==> config.mk <==
export PLATFORM = asap7
export DESIGN_NAME = pixel_stream_bridge_flat
export DESIGN_NICKNAME = d
export VERILOG_FILES = /design/src/rtl/pixel_stream_bridge_if.sv /design/src/rtl/pixel_stream_bridge.sv /design/src/flat_wrapper.sv
export SDC_FILE = /design/constraint.sdc
export NUM_CORES = 1
export LEC_CHECK = 0
export ABC_AREA = 1
export BUFFER_PORTS_ARGS = -buffer_cell BUFx4_ASAP7_75t_R
export CAP_MARGIN = 30
export CORE_MARGIN = 1
export CORE_UTILIZATION = 55
export CORNER = BC
export CTS_BUF_LIST = BUFx16f_ASAP7_75t_R
export DETAILED_ROUTE_END_ITERATION = 10
export GPL_TIMING_DRIVEN = 0
export PLACE_DENSITY = 0.79
export SLEW_MARGIN = 20
export SYNTH_ARGS = -nofsm -noshare
export SYNTH_HDL_FRONTEND = slang
export SYNTH_SLANG_ARGS = --single-unit
==> constraint.sdc <==
# times in ps, capacitances in fF
create_clock -name clk -period 560 [get_ports clk]
set_input_delay 140 -clock clk [delete_from_list [all_inputs] [get_ports clk]]
set_output_delay 140 -clock clk [all_outputs]
set_load 5 [all_outputs]
==> src/rtl/pixel_stream_bridge_if.sv <==
// pixel_stream_bridge_if: UART RX, Edge filter and UART TX signal bundle for pixel_stream_bridge
interface pixel_stream_bridge_if #(parameter int DEPTH = 16);
  logic rx_recieved;
  logic [7:0] rx_data;
  logic px_en;
  logic [7:0] px_in;
  logic [7:0] px_out;
  logic tx_transmit;
  logic [7:0] tx_data;
  logic tx_busy;
  logic [$clog2(DEPTH):0] fifo_level;
  logic overflow;
  modport master(output rx_recieved, rx_data, px_out, tx_busy,
                 input px_en, px_in, tx_transmit, tx_data, fifo_level, overflow);
  modport slave(input rx_recieved, rx_data, px_out, tx_busy,
                output px_en, px_in, tx_transmit, tx_data, fifo_level, overflow);
endinterface

==> src/rtl/pixel_stream_bridge.sv <==
// pixel_stream_bridge: UART RX -> Edge -> result FIFO -> UART TX glue.
// Define PIXEL_BRIDGE_LOOPBACK_EN to bypass Edge and echo raw RX bytes.
module pixel_stream_bridge #(
  parameter int DEPTH = 16,
  parameter int EDGE_LAT = 1
) (
  input logic clk,
  input logic rst_n,
  pixel_stream_bridge_if.slave bus
);
  localparam int AW = $clog2(DEPTH);
  typedef enum logic [1:0] {TX_IDLE, TX_WAIT_BUSY, TX_WAIT_DONE} state_t;
  state_t state, state_nx;
  logic rx_q, new_byte, en, push, accept, full, pop, overflow, tx;
  logic [7:0] pix, push_data, txd;
  logic [7:0] mem [DEPTH];
  logic [AW-1:0] wp, rp;
  logic [AW:0] level;
  logic [3:0] tmo;
  // rx_q resets high so a byte already flagged at reset release is ignored
  assign new_byte = bus.rx_recieved & ~rx_q;
  always_ff @(posedge clk)
    if (!rst_n) begin
      rx_q <= 1'b1;
      en <= 1'b0;
      pix <= 8'd0;
    end else begin
      rx_q <= bus.rx_recieved;
      en <= new_byte;
      pix <= new_byte ? bus.rx_data : pix;
    end
`ifdef PIXEL_BRIDGE_LOOPBACK_EN
  assign push = en;
  assign push_data = pix;
  assign bus.px_en = 1'b0;
`else
  logic [EDGE_LAT-1:0] lat;
  always_ff @(posedge clk) lat <= !rst_n ? '0 : (lat << 1) | EDGE_LAT'(en);
  assign push = lat[EDGE_LAT-1];
  assign push_data = bus.px_out;
  assign bus.px_en = en;
`endif
  assign full = level == (AW+1)'(DEPTH);
  assign accept = push & (~full | pop);
  always_ff @(posedge clk) if (accept) mem[wp] <= push_data;
  always_ff @(posedge clk)
    if (!rst_n) begin
      wp <= '0;
      rp <= '0;
      level <= '0;
      overflow <= 1'b0;
    end else begin
      wp <= wp + AW'(accept);
      rp <= rp + AW'(pop);
      level <= level + (AW+1)'(accept) - (AW+1)'(pop);
      overflow <= overflow | (push & ~accept);
    end
  always_ff @(posedge clk) state <= !rst_n ? TX_IDLE : state_nx;
  always_comb
    state_nx = state == TX_IDLE ? (pop ? TX_WAIT_BUSY : TX_IDLE)
             : state == TX_WAIT_BUSY ? (bus.tx_busy ? TX_WAIT_DONE : tmo == 4'd14 ? TX_IDLE : TX_WAIT_BUSY)
             : bus.tx_busy ? TX_WAIT_DONE : TX_IDLE;
  always_comb pop = state == TX_IDLE && level != '0 && !bus.tx_busy;
  // a TX that never reports busy is treated as done after 15 cycles
  always_ff @(posedge clk) tmo <= (!rst_n || state != TX_WAIT_BUSY) ? 4'd0 : tmo + 4'd1;
  always_ff @(posedge clk)
    if (!rst_n) begin
      tx <= 1'b0;
      txd <= 8'd0;
    end else begin
      tx <= pop;
      txd <= pop ? mem[rp] : txd;
    end
  assign bus.px_in = pix;
  assign bus.tx_transmit = tx;
  assign bus.tx_data = txd;
  assign bus.fifo_level = level;
  assign bus.overflow = overflow;
endmodule

==> src/flat_wrapper.sv <==
// flat-port wrapper written by rule: the top's interface ports become plain ports
module pixel_stream_bridge_flat 
#(
  parameter int DEPTH = 16,
  parameter int EDGE_LAT = 1
)
  (clk, rst_n, bus_rx_recieved, bus_rx_data, bus_px_out, bus_tx_busy, bus_px_en, bus_px_in, bus_tx_transmit, bus_tx_data, bus_fifo_level, bus_overflow);
  pixel_stream_bridge_if #(.DEPTH(DEPTH)) bus_i ();
  input logic clk;
  input logic rst_n;
  input wire logic [$bits(bus_i.rx_recieved)-1:0] bus_rx_recieved;
  input wire logic [$bits(bus_i.rx_data)-1:0] bus_rx_data;
  input wire logic [$bits(bus_i.px_out)-1:0] bus_px_out;
  input wire logic [$bits(bus_i.tx_busy)-1:0] bus_tx_busy;
  output wire logic [$bits(bus_i.px_en)-1:0] bus_px_en;
  output wire logic [$bits(bus_i.px_in)-1:0] bus_px_in;
  output wire logic [$bits(bus_i.tx_transmit)-1:0] bus_tx_transmit;
  output wire logic [$bits(bus_i.tx_data)-1:0] bus_tx_data;
  output wire logic [$bits(bus_i.fifo_level)-1:0] bus_fifo_level;
  output wire logic [$bits(bus_i.overflow)-1:0] bus_overflow;
  assign bus_i.rx_recieved = bus_rx_recieved;
  assign bus_i.rx_data = bus_rx_data;
  assign bus_i.px_out = bus_px_out;
  assign bus_i.tx_busy = bus_tx_busy;
  assign bus_px_en = bus_i.px_en;
  assign bus_px_in = bus_i.px_in;
  assign bus_tx_transmit = bus_i.tx_transmit;
  assign bus_tx_data = bus_i.tx_data;
  assign bus_fifo_level = bus_i.fifo_level;
  assign bus_overflow = bus_i.overflow;
  pixel_stream_bridge #(.DEPTH(DEPTH), .EDGE_LAT(EDGE_LAT)) u_core (.clk(clk), .rst_n(rst_n), .bus(bus_i));
endmodule
==> reports/qor_table.md, run 1 <==
| Step | Item | Value |
| --- | --- | --- |
| status | Status | completed |
| synthesis | Post-Syn Area | 128 um^2 |
| synthesis | Top cells by area in the synthesized netlist | DFFHQNx1_ASAP7_75t_R 38%, OAI21x1_ASAP7_75t_R 8.1%, NAND2x1_ASAP7_75t_R 7.6% |
| timing | Setup repair after global routing missed its margin | no |
| global route | First-pass GRT wire length | 4.09 mm |
| drt | Detail Route M3 WL | 1.26 mm |
| synthesis | Dominant synthesized flop cell | DFFHQNx1_ASAP7_75t_R |
| drt | Number of DRC violations after detailed-routing iteration 0 | 128 |
| global route | Global route overflow | 0 |
| cells and area | Number of inserted diodes | 0 |
| synthesis | Synthesized area per cell | 0.128 um^2 |
| global route | Grt M4 use | 2.44% |
| critical path | Element type at the critical path start | primary input |
| pwr | Leakage Power | 94.2 nW |
| synthesis | Synth top area share | 38.2% |
| synthesis | Number of synthesis warnings | 1 |
| synthesis | Yosys cell types | 32 |
| synthesis | Count of state elements after synthesis | 168 |
| clocking | H-tree depth | 4 |
| global route | Via count of the first global-routing pass | 7,676 |
| placed design | Routability congestion estimate from global placement | 0.613 |
| drt | M2 Routed Length | 1.09 mm |
| drt | Post-DR vias/cell | 7.30 |
| critical path | Number of cells on the worst reg-to-reg path | 11 |
| drt | Number of nets with antenna violations after routing | 0 |
| timing | Number of endpoints failing setup at the final stage | 0 |
| timing | Slew @ Worst Pin | 129 ps |
| placed design | Detailed Place HPWL | 1.94 mm |
| clocking | Worst-path clk slew | 11 ps |
| pwr | Power per standard cell area | 11,000 nW/um^2 |
| clocking | Post-CTS setup-driven buffer insertion count | 0 |
| cells and area | Fraction of final layout cells with drive strength greater than 1 | 27.0% |
| synthesis | Cell accounting for the most synthesized area | DFFHQNx1_ASAP7_75t_R |
| floorplanning | Floorplan die height | 17.3 um |
| synthesis | Cell with the most instances after synthesis | DFFHQNx1_ASAP7_75t_R |
| clocking | Post-cts hold buffer count | 0 |
| drt | Detail-routed net length per standard cell | 2.29 um |
| cells and area | Area taken by multi-input logic gates | 65.4 um^2 |
| floorplanning | Die outline area | 298 um^2 |
| critical path | Register-to-register setup slack | 279 ps |
| timing | Slew HR | 59.7% |
| synthesis | Synth top cells by count | 168 x DFFHQNx1_ASAP7_75t_R, 134 x INVx1_ASAP7_75t_R, 111 x NAND2x1_ASAP7_75t_R, 92 x OA21x2_ASAP7_75t_R, 89 x OAI21x1_ASAP7_75t_R |
| timing | Final Hold Fails | 0 |
| clocking | Number of CTS-inserted buffers | 17 |
| cells and area | # nets final | 1,074 |
| cells and area | Area growth from synthesis to final layout | 11.7% |
| timing | Setup clock skew after layout | 7.41 ps |
| drt | Total number of vias | 8,594 |
| floorplanning | Die X | 17.3 um |
| global route | Overall routing resource usage | 11.0% |
| timing | Count of final max-slew check failures | 0 |
| critical path | WS Path Type | primary input to flip-flop |
| clocking | Number of clock sinks seen by CTS | 168 |
| global route | Grt peak-use layer | M2 |
| hold path | Launch instance of the worst min-delay path | u_core.bus.px_en |
| clocking | Number of instances resized during post-cts repair | 0 |
| placed design | IO Port Bufs | 35 |
| cells and area | Filler cells | 1,184 |
| drt | M4 routed wirelength | 276 um |
| floorplanning | Total core area | 230 um^2 |
| timing | Post-Route Setup TNS | 0 ps |
| drt | First-pass iteration count of the detailed router | 4 |
| floorplanning | Effective utilization at floorplan | 55.7% |
| clocking | Source-to-sink clock delay at the later pin of the worst-skew pair | 50 ps |
| critical path | Beginning of the worst register-to-register path | u_core.bus.fifo_level[1] |
| flow run | Maxcap violations | 0 |
| critical path | Required arrival time at the worst endpoint | 598 ps |
| timing | Final critical path time including I/O delays and setup | 325 ps |
| floorplanning | Top-Level Pins | 44 |
| synthesis | Fraction of synthesis flops using an asynchronous set or reset pin | 0% |
| global route | M3 Use GR | 20.9% |
| pwr | Worst vdd ir | 6670 uV |
| clocking | TritonCTS clock tree | built |
| critical path | Launching instance or port of the critical path | bus_tx_busy |
| hold path | Cell depth of the worst hold path | 1 |
| critical path | Worst-path fanout max | 10 |
| hold path | Hold Path Class | flip-flop to flip-flop |
| clocking | Max clock buf depth | 2 |
| drt | WL final | 2.70 mm |
| synthesis | Portion of the post-synthesis area used by sequential elements | 38.2% |
| clocking | Clock tree root buffer cell | BUFx16f_ASAP7_75t_R |
| synthesis | Syn_nets | 1,020 |
| cells and area | Sequential cell area | 49.0 um^2 |
| global route | M2 capacity usage during global routing | 28.0% |
| critical path | Capture instance of the worst register-to-register path | u_core.bus.fifo_level[4] |
| timing | Final critical-path share of the clock period | 58.1% |
| hold path | Hold Path End | u_core.lat |
| drt | Total DRC errors in the routed layout | 0 |
| floorplanning | Standard-cell row count | 56 |
| critical path | Critical Path Sink Type | flip-flop |
| synthesis | Synthesized instance count | 999 |
| global route | Maximum number of pins on one net before global-route repair | 17 |
| timing | Worst Hold Margin | 37.4 ps |
| timing | FMAX | 3070 MHz |
| critical path | Worst path arrival time | 363 ps |
-- state kept, by name, summed over array words and instances (netlist names) --
register	cells
u_core.lat	1
u_core.bus.tx_transmit	1
u_core.wp	4
u_core.bus.tx_data	8
u_core.mem	128
u_core.rp	4
u_core.state	2
u_core.bus.px_in	8
u_core.bus.px_en	1
u_core.tmo	4
u_core.bus.fifo_level	5
u_core.rx_q	1
u_core.bus.overflow	1
-- placed cells by master, fill, tap and decap left out, types with 10 or more instances in the layout --
cell type	synthesis	routed
BUFx6f_ASAP7_75t_R	11	11
NAND2x2_ASAP7_75t_R	14	14
BUFx16f_ASAP7_75t_R	0	21
NAND2x1_ASAP7_75t_R	111	111
AOI21x1_ASAP7_75t_R	23	23
DFFHQNx1_ASAP7_75t_R	168	168
NOR3x1_ASAP7_75t_R	49	49
AND3x1_ASAP7_75t_R	10	10
AND2x2_ASAP7_75t_R	16	16
BUFx2_ASAP7_75t_R	53	53
OA21x2_ASAP7_75t_R	92	92
NOR2x1_ASAP7_75t_R	79	79
BUFx3_ASAP7_75t_R	11	11
INVx1_ASAP7_75t_R	134	135
BUFx4_ASAP7_75t_R	0	35
OR4x1_ASAP7_75t_R	12	12
AO21x1_ASAP7_75t_R	78	78
OAI21x1_ASAP7_75t_R	89	89
-- per-layer routing --
layer	vias up	part of all wire [%]
M1	3347	-
M2	4685	40
M3	488	47
M4	72	10
M5	2	2.7
M6	0	0
M7	-	0
-- per-stage QoR --
step	cell area (um^2)	util [%]	total power, W	setup slack, ps	std cells
CTS	143	62.3	0.00157	234	1177
detailed placement	135	58.7	0.00102	184	1146
global placement	135	58.7	0.00102	186	1146
global route	143	62.3	0.00161	225	1177
finish	143	62.3	0.00157	235	1177
floorplan	128	-	0.000933	217	999
-- report_power, final --
part	internal [W]	leakage, nW	switching [W]
clock network	0.000352	7.50	0.000213
logic	0.000208	61.1	0.000269
registers	0.000508	25.6	0.0000234
-- cells by family (layout without fill, tap and decap cells) --
| kind of cell | Yosys count | after routing | share of synthesized area [%] |
|---|---|---|---|
| adder cells (fa/ha/maj) | 1 | 1 | 0.159 |
| flip-flops | 168 | 168 | 38.2 |
| XOR/XNOR | 1 | 1 | 0.125 |
| AND/OR/NAND/NOR | 299 | 299 | 24.1 |
| AO/OA/AOI/OAI | 314 | 314 | 26.6 |
| buffers and inverters | 216 | 282 | 10.8 |
-- worst max-delay path by stage --
stage / end / depth (start not counted) / slack [ps]
6_report: u_core.bus.fifo_level[4] / 13 / 235
5_1_grt: u_core.bus.fifo_level[4] / 13 / 225
4_1_cts: u_core.bus.fifo_level[4] / 13 / 234
3_5_place_dp: u_core.bus.fifo_level[4] / 13 / 184
3_3_place_gp: u_core.bus.fifo_level[4] / 13 / 186
2_1_floorplan: u_core.bus.fifo_level[4] / 12 / 217
-- cell type report --
type,count,area share [%]
buffer,81,5.58
tap,112,2.28
sequential,168,34.2
inverter,135,4.13
clock inverter,10,1.05
timing repair buffer,35,2.49
clock buffer,21,4.70
multi-input combinational,615,45.6
-- worst max-delay path, cell delays in order --
cell	delay (ps)
BUFx4_ASAP7_75t_R	15
INVx1_ASAP7_75t_R	9
NAND3x1_ASAP7_75t_R	22
INVx1_ASAP7_75t_R	13
OAI21x1_ASAP7_75t_R	26
BUFx6f_ASAP7_75t_R	23
AOI21x1_ASAP7_75t_R	15
FAx1_ASAP7_75t_R	29
NOR2x1_ASAP7_75t_R	12
INVx1_ASAP7_75t_R	16
AOI22x1_ASAP7_75t_R	13
AOI21x1_ASAP7_75t_R	11
OA21x2_ASAP7_75t_R	17
(Power assumes the default switching activity.)
==> run 2: changes to the inputs <==
--- a/config.mk
+++ b/config.mk
@@ -5,7 +5,7 @@
 export SDC_FILE = /design/constraint.sdc
 export NUM_CORES = 1
 export LEC_CHECK = 0
-export ABC_AREA = 1
+export ABC_AREA = 0
 export BUFFER_PORTS_ARGS = -buffer_cell BUFx4_ASAP7_75t_R
 export CAP_MARGIN = 30
 export CORE_MARGIN = 1
@@ -14,7 +14,7 @@
 export CTS_BUF_LIST = BUFx16f_ASAP7_75t_R
 export DETAILED_ROUTE_END_ITERATION = 10
 export GPL_TIMING_DRIVEN = 0
-export PLACE_DENSITY = 0.79
+export PLACE_DENSITY = 0.82
 export SLEW_MARGIN = 20
 export SYNTH_ARGS = -nofsm -noshare
 export SYNTH_HDL_FRONTEND = slang
==> constraint.sdc (replaced) <==
# times in ps, capacitances in fF
create_clock -name clk -period 260 [get_ports clk]
set_input_delay 65 -clock clk [delete_from_list [all_inputs] [get_ports clk]]
set_output_delay 65 -clock clk [all_outputs]
set_load 5 [all_outputs]
==> reports/qor_table.md, run 2 <==
| Step | Item | Value | Change |
| --- | --- | --- | --- |
| pwr | Leakage Power | 88.2 nW | -6.4% |
| timing | Worst Hold Margin | 35.3 ps | -2.07 ps |
| global route | Overall routing resource usage | 10.5% | -0.49 points |
| cells and area | Number of flip-flops under the largest register name | 128 | unchanged |
| pwr | Power per standard cell area | 25,600 nW/um^2 | +130% |
| synthesis | Synthesized instance count | 880 | -12% |
| floorplanning | Die outline area | 270 um^2 | -9.5% |
| hold path | Hold Path Class | primary input to flip-flop |  |
| pwr | Psw | 0.00106 W | +110% |
| pwr | Proportion of total power due to net switching | 31.8% | -0.33 points |
| global route | Global route overflow | 0 | unchanged |
| critical path | Beginning of the worst register-to-register path | u_core.bus.fifo_level[3] |  |
| synthesis | Synth top cells by count | 213 x NAND2x1_ASAP7_75t_R, 168 x DFFHQNx1_ASAP7_75t_R, 132 x OA21x2_ASAP7_75t_R, 100 x INVx1_ASAP7_75t_R, 80 x OA211x2_ASAP7_75t_R |  |
| synthesis | Synth top area share | 42.7% | +4.6 points |
| clocking | Max clock buf depth | 2 | unchanged |
| placed design | IO Port Bufs | 43 | +23% |
| floorplanning | Die X | 16.4 um | -4.9% |
| synthesis | Synthesized area per cell | 0.130 um^2 | +1.4% |
| cells and area | Leading cell type in the layout, fill and taps excluded | NAND2x1_ASAP7_75t_R |  |
| flow run | Maxcap violations | 0 | unchanged |
| critical path | Critical Path Sink Type | flip-flop |  |
| synthesis | Combinational family with the most area after synthesis | compound AO/OA/AOI/OAI gates |  |
| drt | Detail-routed net length per standard cell | 2.13 um | -6.8% |
| cells and area | Number of inserted diodes | 0 | unchanged |
| placed design | Cell Area, Placed | 122 um^2 | -9.6% |
| timing | Slew @ Worst Pin | 53.1 ps | -75.8 ps |
| clocking | TritonCTS clock tree | built |  |
| cells and area | Most used cells in the layout excluding fill and tap cells | 213 x NAND2x1_ASAP7_75t_R, 166 x DFFHQNx1_ASAP7_75t_R, 132 x OA21x2_ASAP7_75t_R |  |
| timing | Slew HR | 83.4% | +24 points |
| pwr | Proportion of power drawn by combinational gates | 31.8% | +1.5 points |
| hold path | Launch instance of the worst min-delay path | bus_rx_recieved |  |
| critical path | Launching instance or port of the critical path | u_core.bus.fifo_level[3] |  |
| floorplanning | Total core area | 206 um^2 | -11% |
| clocking | Source-to-sink clock delay at the later pin of the worst-skew pair | 48 ps | -2 ps |
| status | Status | completed |  |
| synthesis | Area fraction in compound gates after synthesis | 22.8% | -3.8 points |
| placed design | Routability congestion estimate from global placement | 0.583 | -4.9% |
| clocking | H-tree depth | 4 | unchanged |
| drt | WL final | 2.27 mm | -16% |
| cells and area | Utilization of the core after routing | 63.3% | +0.99 points |
| synthesis | Number of synthesis warnings | 1 | unchanged |
| floorplanning | Top-Level Pins | 44 | unchanged |
| drt | Post-DR vias/cell | 7.30 | about the same |
| global route | First-pass GRT wire length | 3.58 mm | -12% |
| cells and area | Top register by number of flip-flops | u_core.mem |  |
| critical path | WS Path Type | flip-flop to flip-flop |  |
| synthesis | Yosys cell types | 30 | -6.3% |
| drt | Total DRC errors in the routed layout | 0 | unchanged |
| timing | Final critical-path share of the clock period | 98.9% |  |
| synthesis | Top cells by area in the synthesized netlist | DFFHQNx1_ASAP7_75t_R 43%, NAND2x1_ASAP7_75t_R 16%, OA21x2_ASAP7_75t_R 12% |  |
| synthesis | Cell accounting for the most synthesized area | DFFHQNx1_ASAP7_75t_R |  |
| timing | Count of final max-slew check failures | 0 | unchanged |
| synthesis | Count of state elements after synthesis | 168 | unchanged |
| synthesis | Adder-cell share of the synthesized area | 0.178% | +0.019 points |
| clocking | Number of clock sinks seen by CTS | 168 | unchanged |
| synthesis | Dominant synthesized flop cell | DFFHQNx1_ASAP7_75t_R |  |
| global route | Via count of the first global-routing pass | 7,112 | -7.3% |
| critical path | Worst-path fanout max | 10 | unchanged |
| synthesis | Post-Syn Area | 115 um^2 | -11% |
| cells and area | # nets final | 966 | -10% |
| synthesis | Cell with the most instances after synthesis | NAND2x1_ASAP7_75t_R |  |
| clocking | Clock tree root buffer cell | BUFx16f_ASAP7_75t_R |  |
| drt | Number of nets with antenna violations after routing | 0 | unchanged |
| global route | Maximum number of pins on one net before global-route repair | 17 | unchanged |
| synthesis | Fraction of synthesis flops using an asynchronous set or reset pin | 0% | unchanged |
| pwr | Internal power | 0.00227 W | +110% |
| pwr | Sequential Power Share | 34.9% | +1.1 points |
| synthesis | Xor-xnor portion of the synthesized cell area | 1.54% | +1.4 points |
| synthesis | Portion of the post-synthesis area used by sequential elements | 42.7% | +4.6 points |
| pwr | Worst vdd ir | 9820 uV | +47% |
| drt | First-pass iteration count of the detailed router | 5 | +1 |
| drt | Total number of vias | 7,770 | -9.6% |
| timing | Number of endpoints failing setup at the final stage | 0 | unchanged |
| pwr | Clk pwr share | 33.4% | -2.5 points |
| placed design | Detailed Place HPWL | 1.63 mm | -16% |
| clocking | Number of CTS-inserted buffers | 17 | unchanged |
| drt | Number of DRC violations after detailed-routing iteration 0 | 206 | +61% |
| critical path | Required arrival time at the worst endpoint | 297 ps | -301 ps |
| critical path | Worst path arrival time | 294 ps | -69 ps |
| synthesis | Syn_nets | 901 | -12% |
| floorplanning | Floorplan die height | 16.4 um | -4.9% |
| clocking | Worst-path clk slew | 13 ps | about the same |
| timing | Final Hold Fails | 0 | unchanged |
| cells and area | Design area | 130 um^2 | -9.3% |
| floorplanning | Effective utilization at floorplan | 55.8% | about the same |
| timing | Setup clock skew after layout | 5.46 ps | -1.96 ps |
| synthesis | Simple-gate share of the synthesized area | 22.4% | -1.7 points |
| floorplanning | Standard-cell row count | 53 | -5.4% |
| timing | FMAX | 3890 MHz |  |
| cells and area | Area growth from synthesis to final layout | 13.5% |  |
| critical path | Element type at the critical path start | flip-flop |  |
| timing | Final critical path time including I/O delays and setup | 257 ps |  |
| cells and area | Fraction of final layout cells with drive strength greater than 1 | 42.8% | +16 points |
run 2: kinds of logic after synthesis:
group / count (synthesis)
AOI/OAI and AO/OA: 238
xor gates and xnor gates: 11
DFF: 168
adders and majority gates: 1
and+or+nand+nor: 290
buffers and inverters: 172
run 2: worst paths after layout:
check / to / slack [ps] / cells after the start
worst min register to register: u_core.bus.px_en / 36 / 1
worst max-delay path: u_core.bus.fifo_level[4] / 3 / 9
worst min-delay path: u_core.bus.px_en / 35 / 2
worst max register to register: u_core.bus.fifo_level[4] / 3 / 9
run 2: power by group through the flow:
stage / Sequential, W / Combinational (W) / Clock (W)
6_report: 0.00116 / 0.00106 / 0.00111
4_1_cts: 0.00116 / 0.00105 / 0.00112
3_5_place_dp: 0.00119 / 0.00103 / 0
5_1_grt: 0.00117 / 0.00110 / 0.00114
2_1_floorplan: 0.00119 / 0.000857 / 0
3_3_place_gp: 0.00119 / 0.00103 / 0
run 2: metrics by stage:
stage	setup TNS [ps]	setup slack (ps)	instances	total power [W]
2_1_floorplan	0	0.479	880	0.00204
4_1_cts	0	1.12	1062	0.00333
3_5_place_dp	-38.1	-22.5	1029	0.00222
6_report	0	2.79	1064	0.00334
3_3_place_gp	-38.7	-23.0	1029	0.00222
5_1_grt	-2.41	-2.41	1064	0.00341
run 2: timing repair:
item	4_1_cts	5_1_grt
gates cloned	0	0
setup buffers	1	2
pin swaps	1	2
resized for setup	3	1
hold buffers	0	0
endpoints found under the setup margin	2	1
run 2: area by class of cell:
class                      instances  area (um^2)
fill                            1048         75.5
multi-input combinational        540         53.8
sequential                       168         49.0
buffer                            72         7.57
clock buffer                      17         5.45
timing repair buffer              46         4.65
inverter                         100         4.37
tap                              106         3.09
clock inverter                    15         2.11
run 2: per-layer routing:
| layer | routed length, um | share of wire, % | GRT usage (%) |
|---|---|---|---|
| M2 | 902 | 40 | 25.9 |
| M3 | 1120 | 49 | 21.1 |
| M4 | 221 | 9.7 | 2.63 |
| M5 | 31 | 1.4 | 1.62 |
| M6 | 0 | 0 | 0 |
| M7 | 0 | 0 | 0 |
run 2: worst max-delay path, stage by stage, from the launching register on:
cell and delay (ps):
DFFHQNx2_ASAP7_75t_R 50, AND5x1_ASAP7_75t_R 25, OR3x2_ASAP7_75t_R 31, BUFx6f_ASAP7_75t_R 20, OR2x2_ASAP7_75t_R 20, FAx1_ASAP7_75t_R 26
NOR2x1_ASAP7_75t_R 12, AO32x1_ASAP7_75t_R 25, XNOR2x2_ASAP7_75t_R 21, AND2x2_ASAP7_75t_R 14
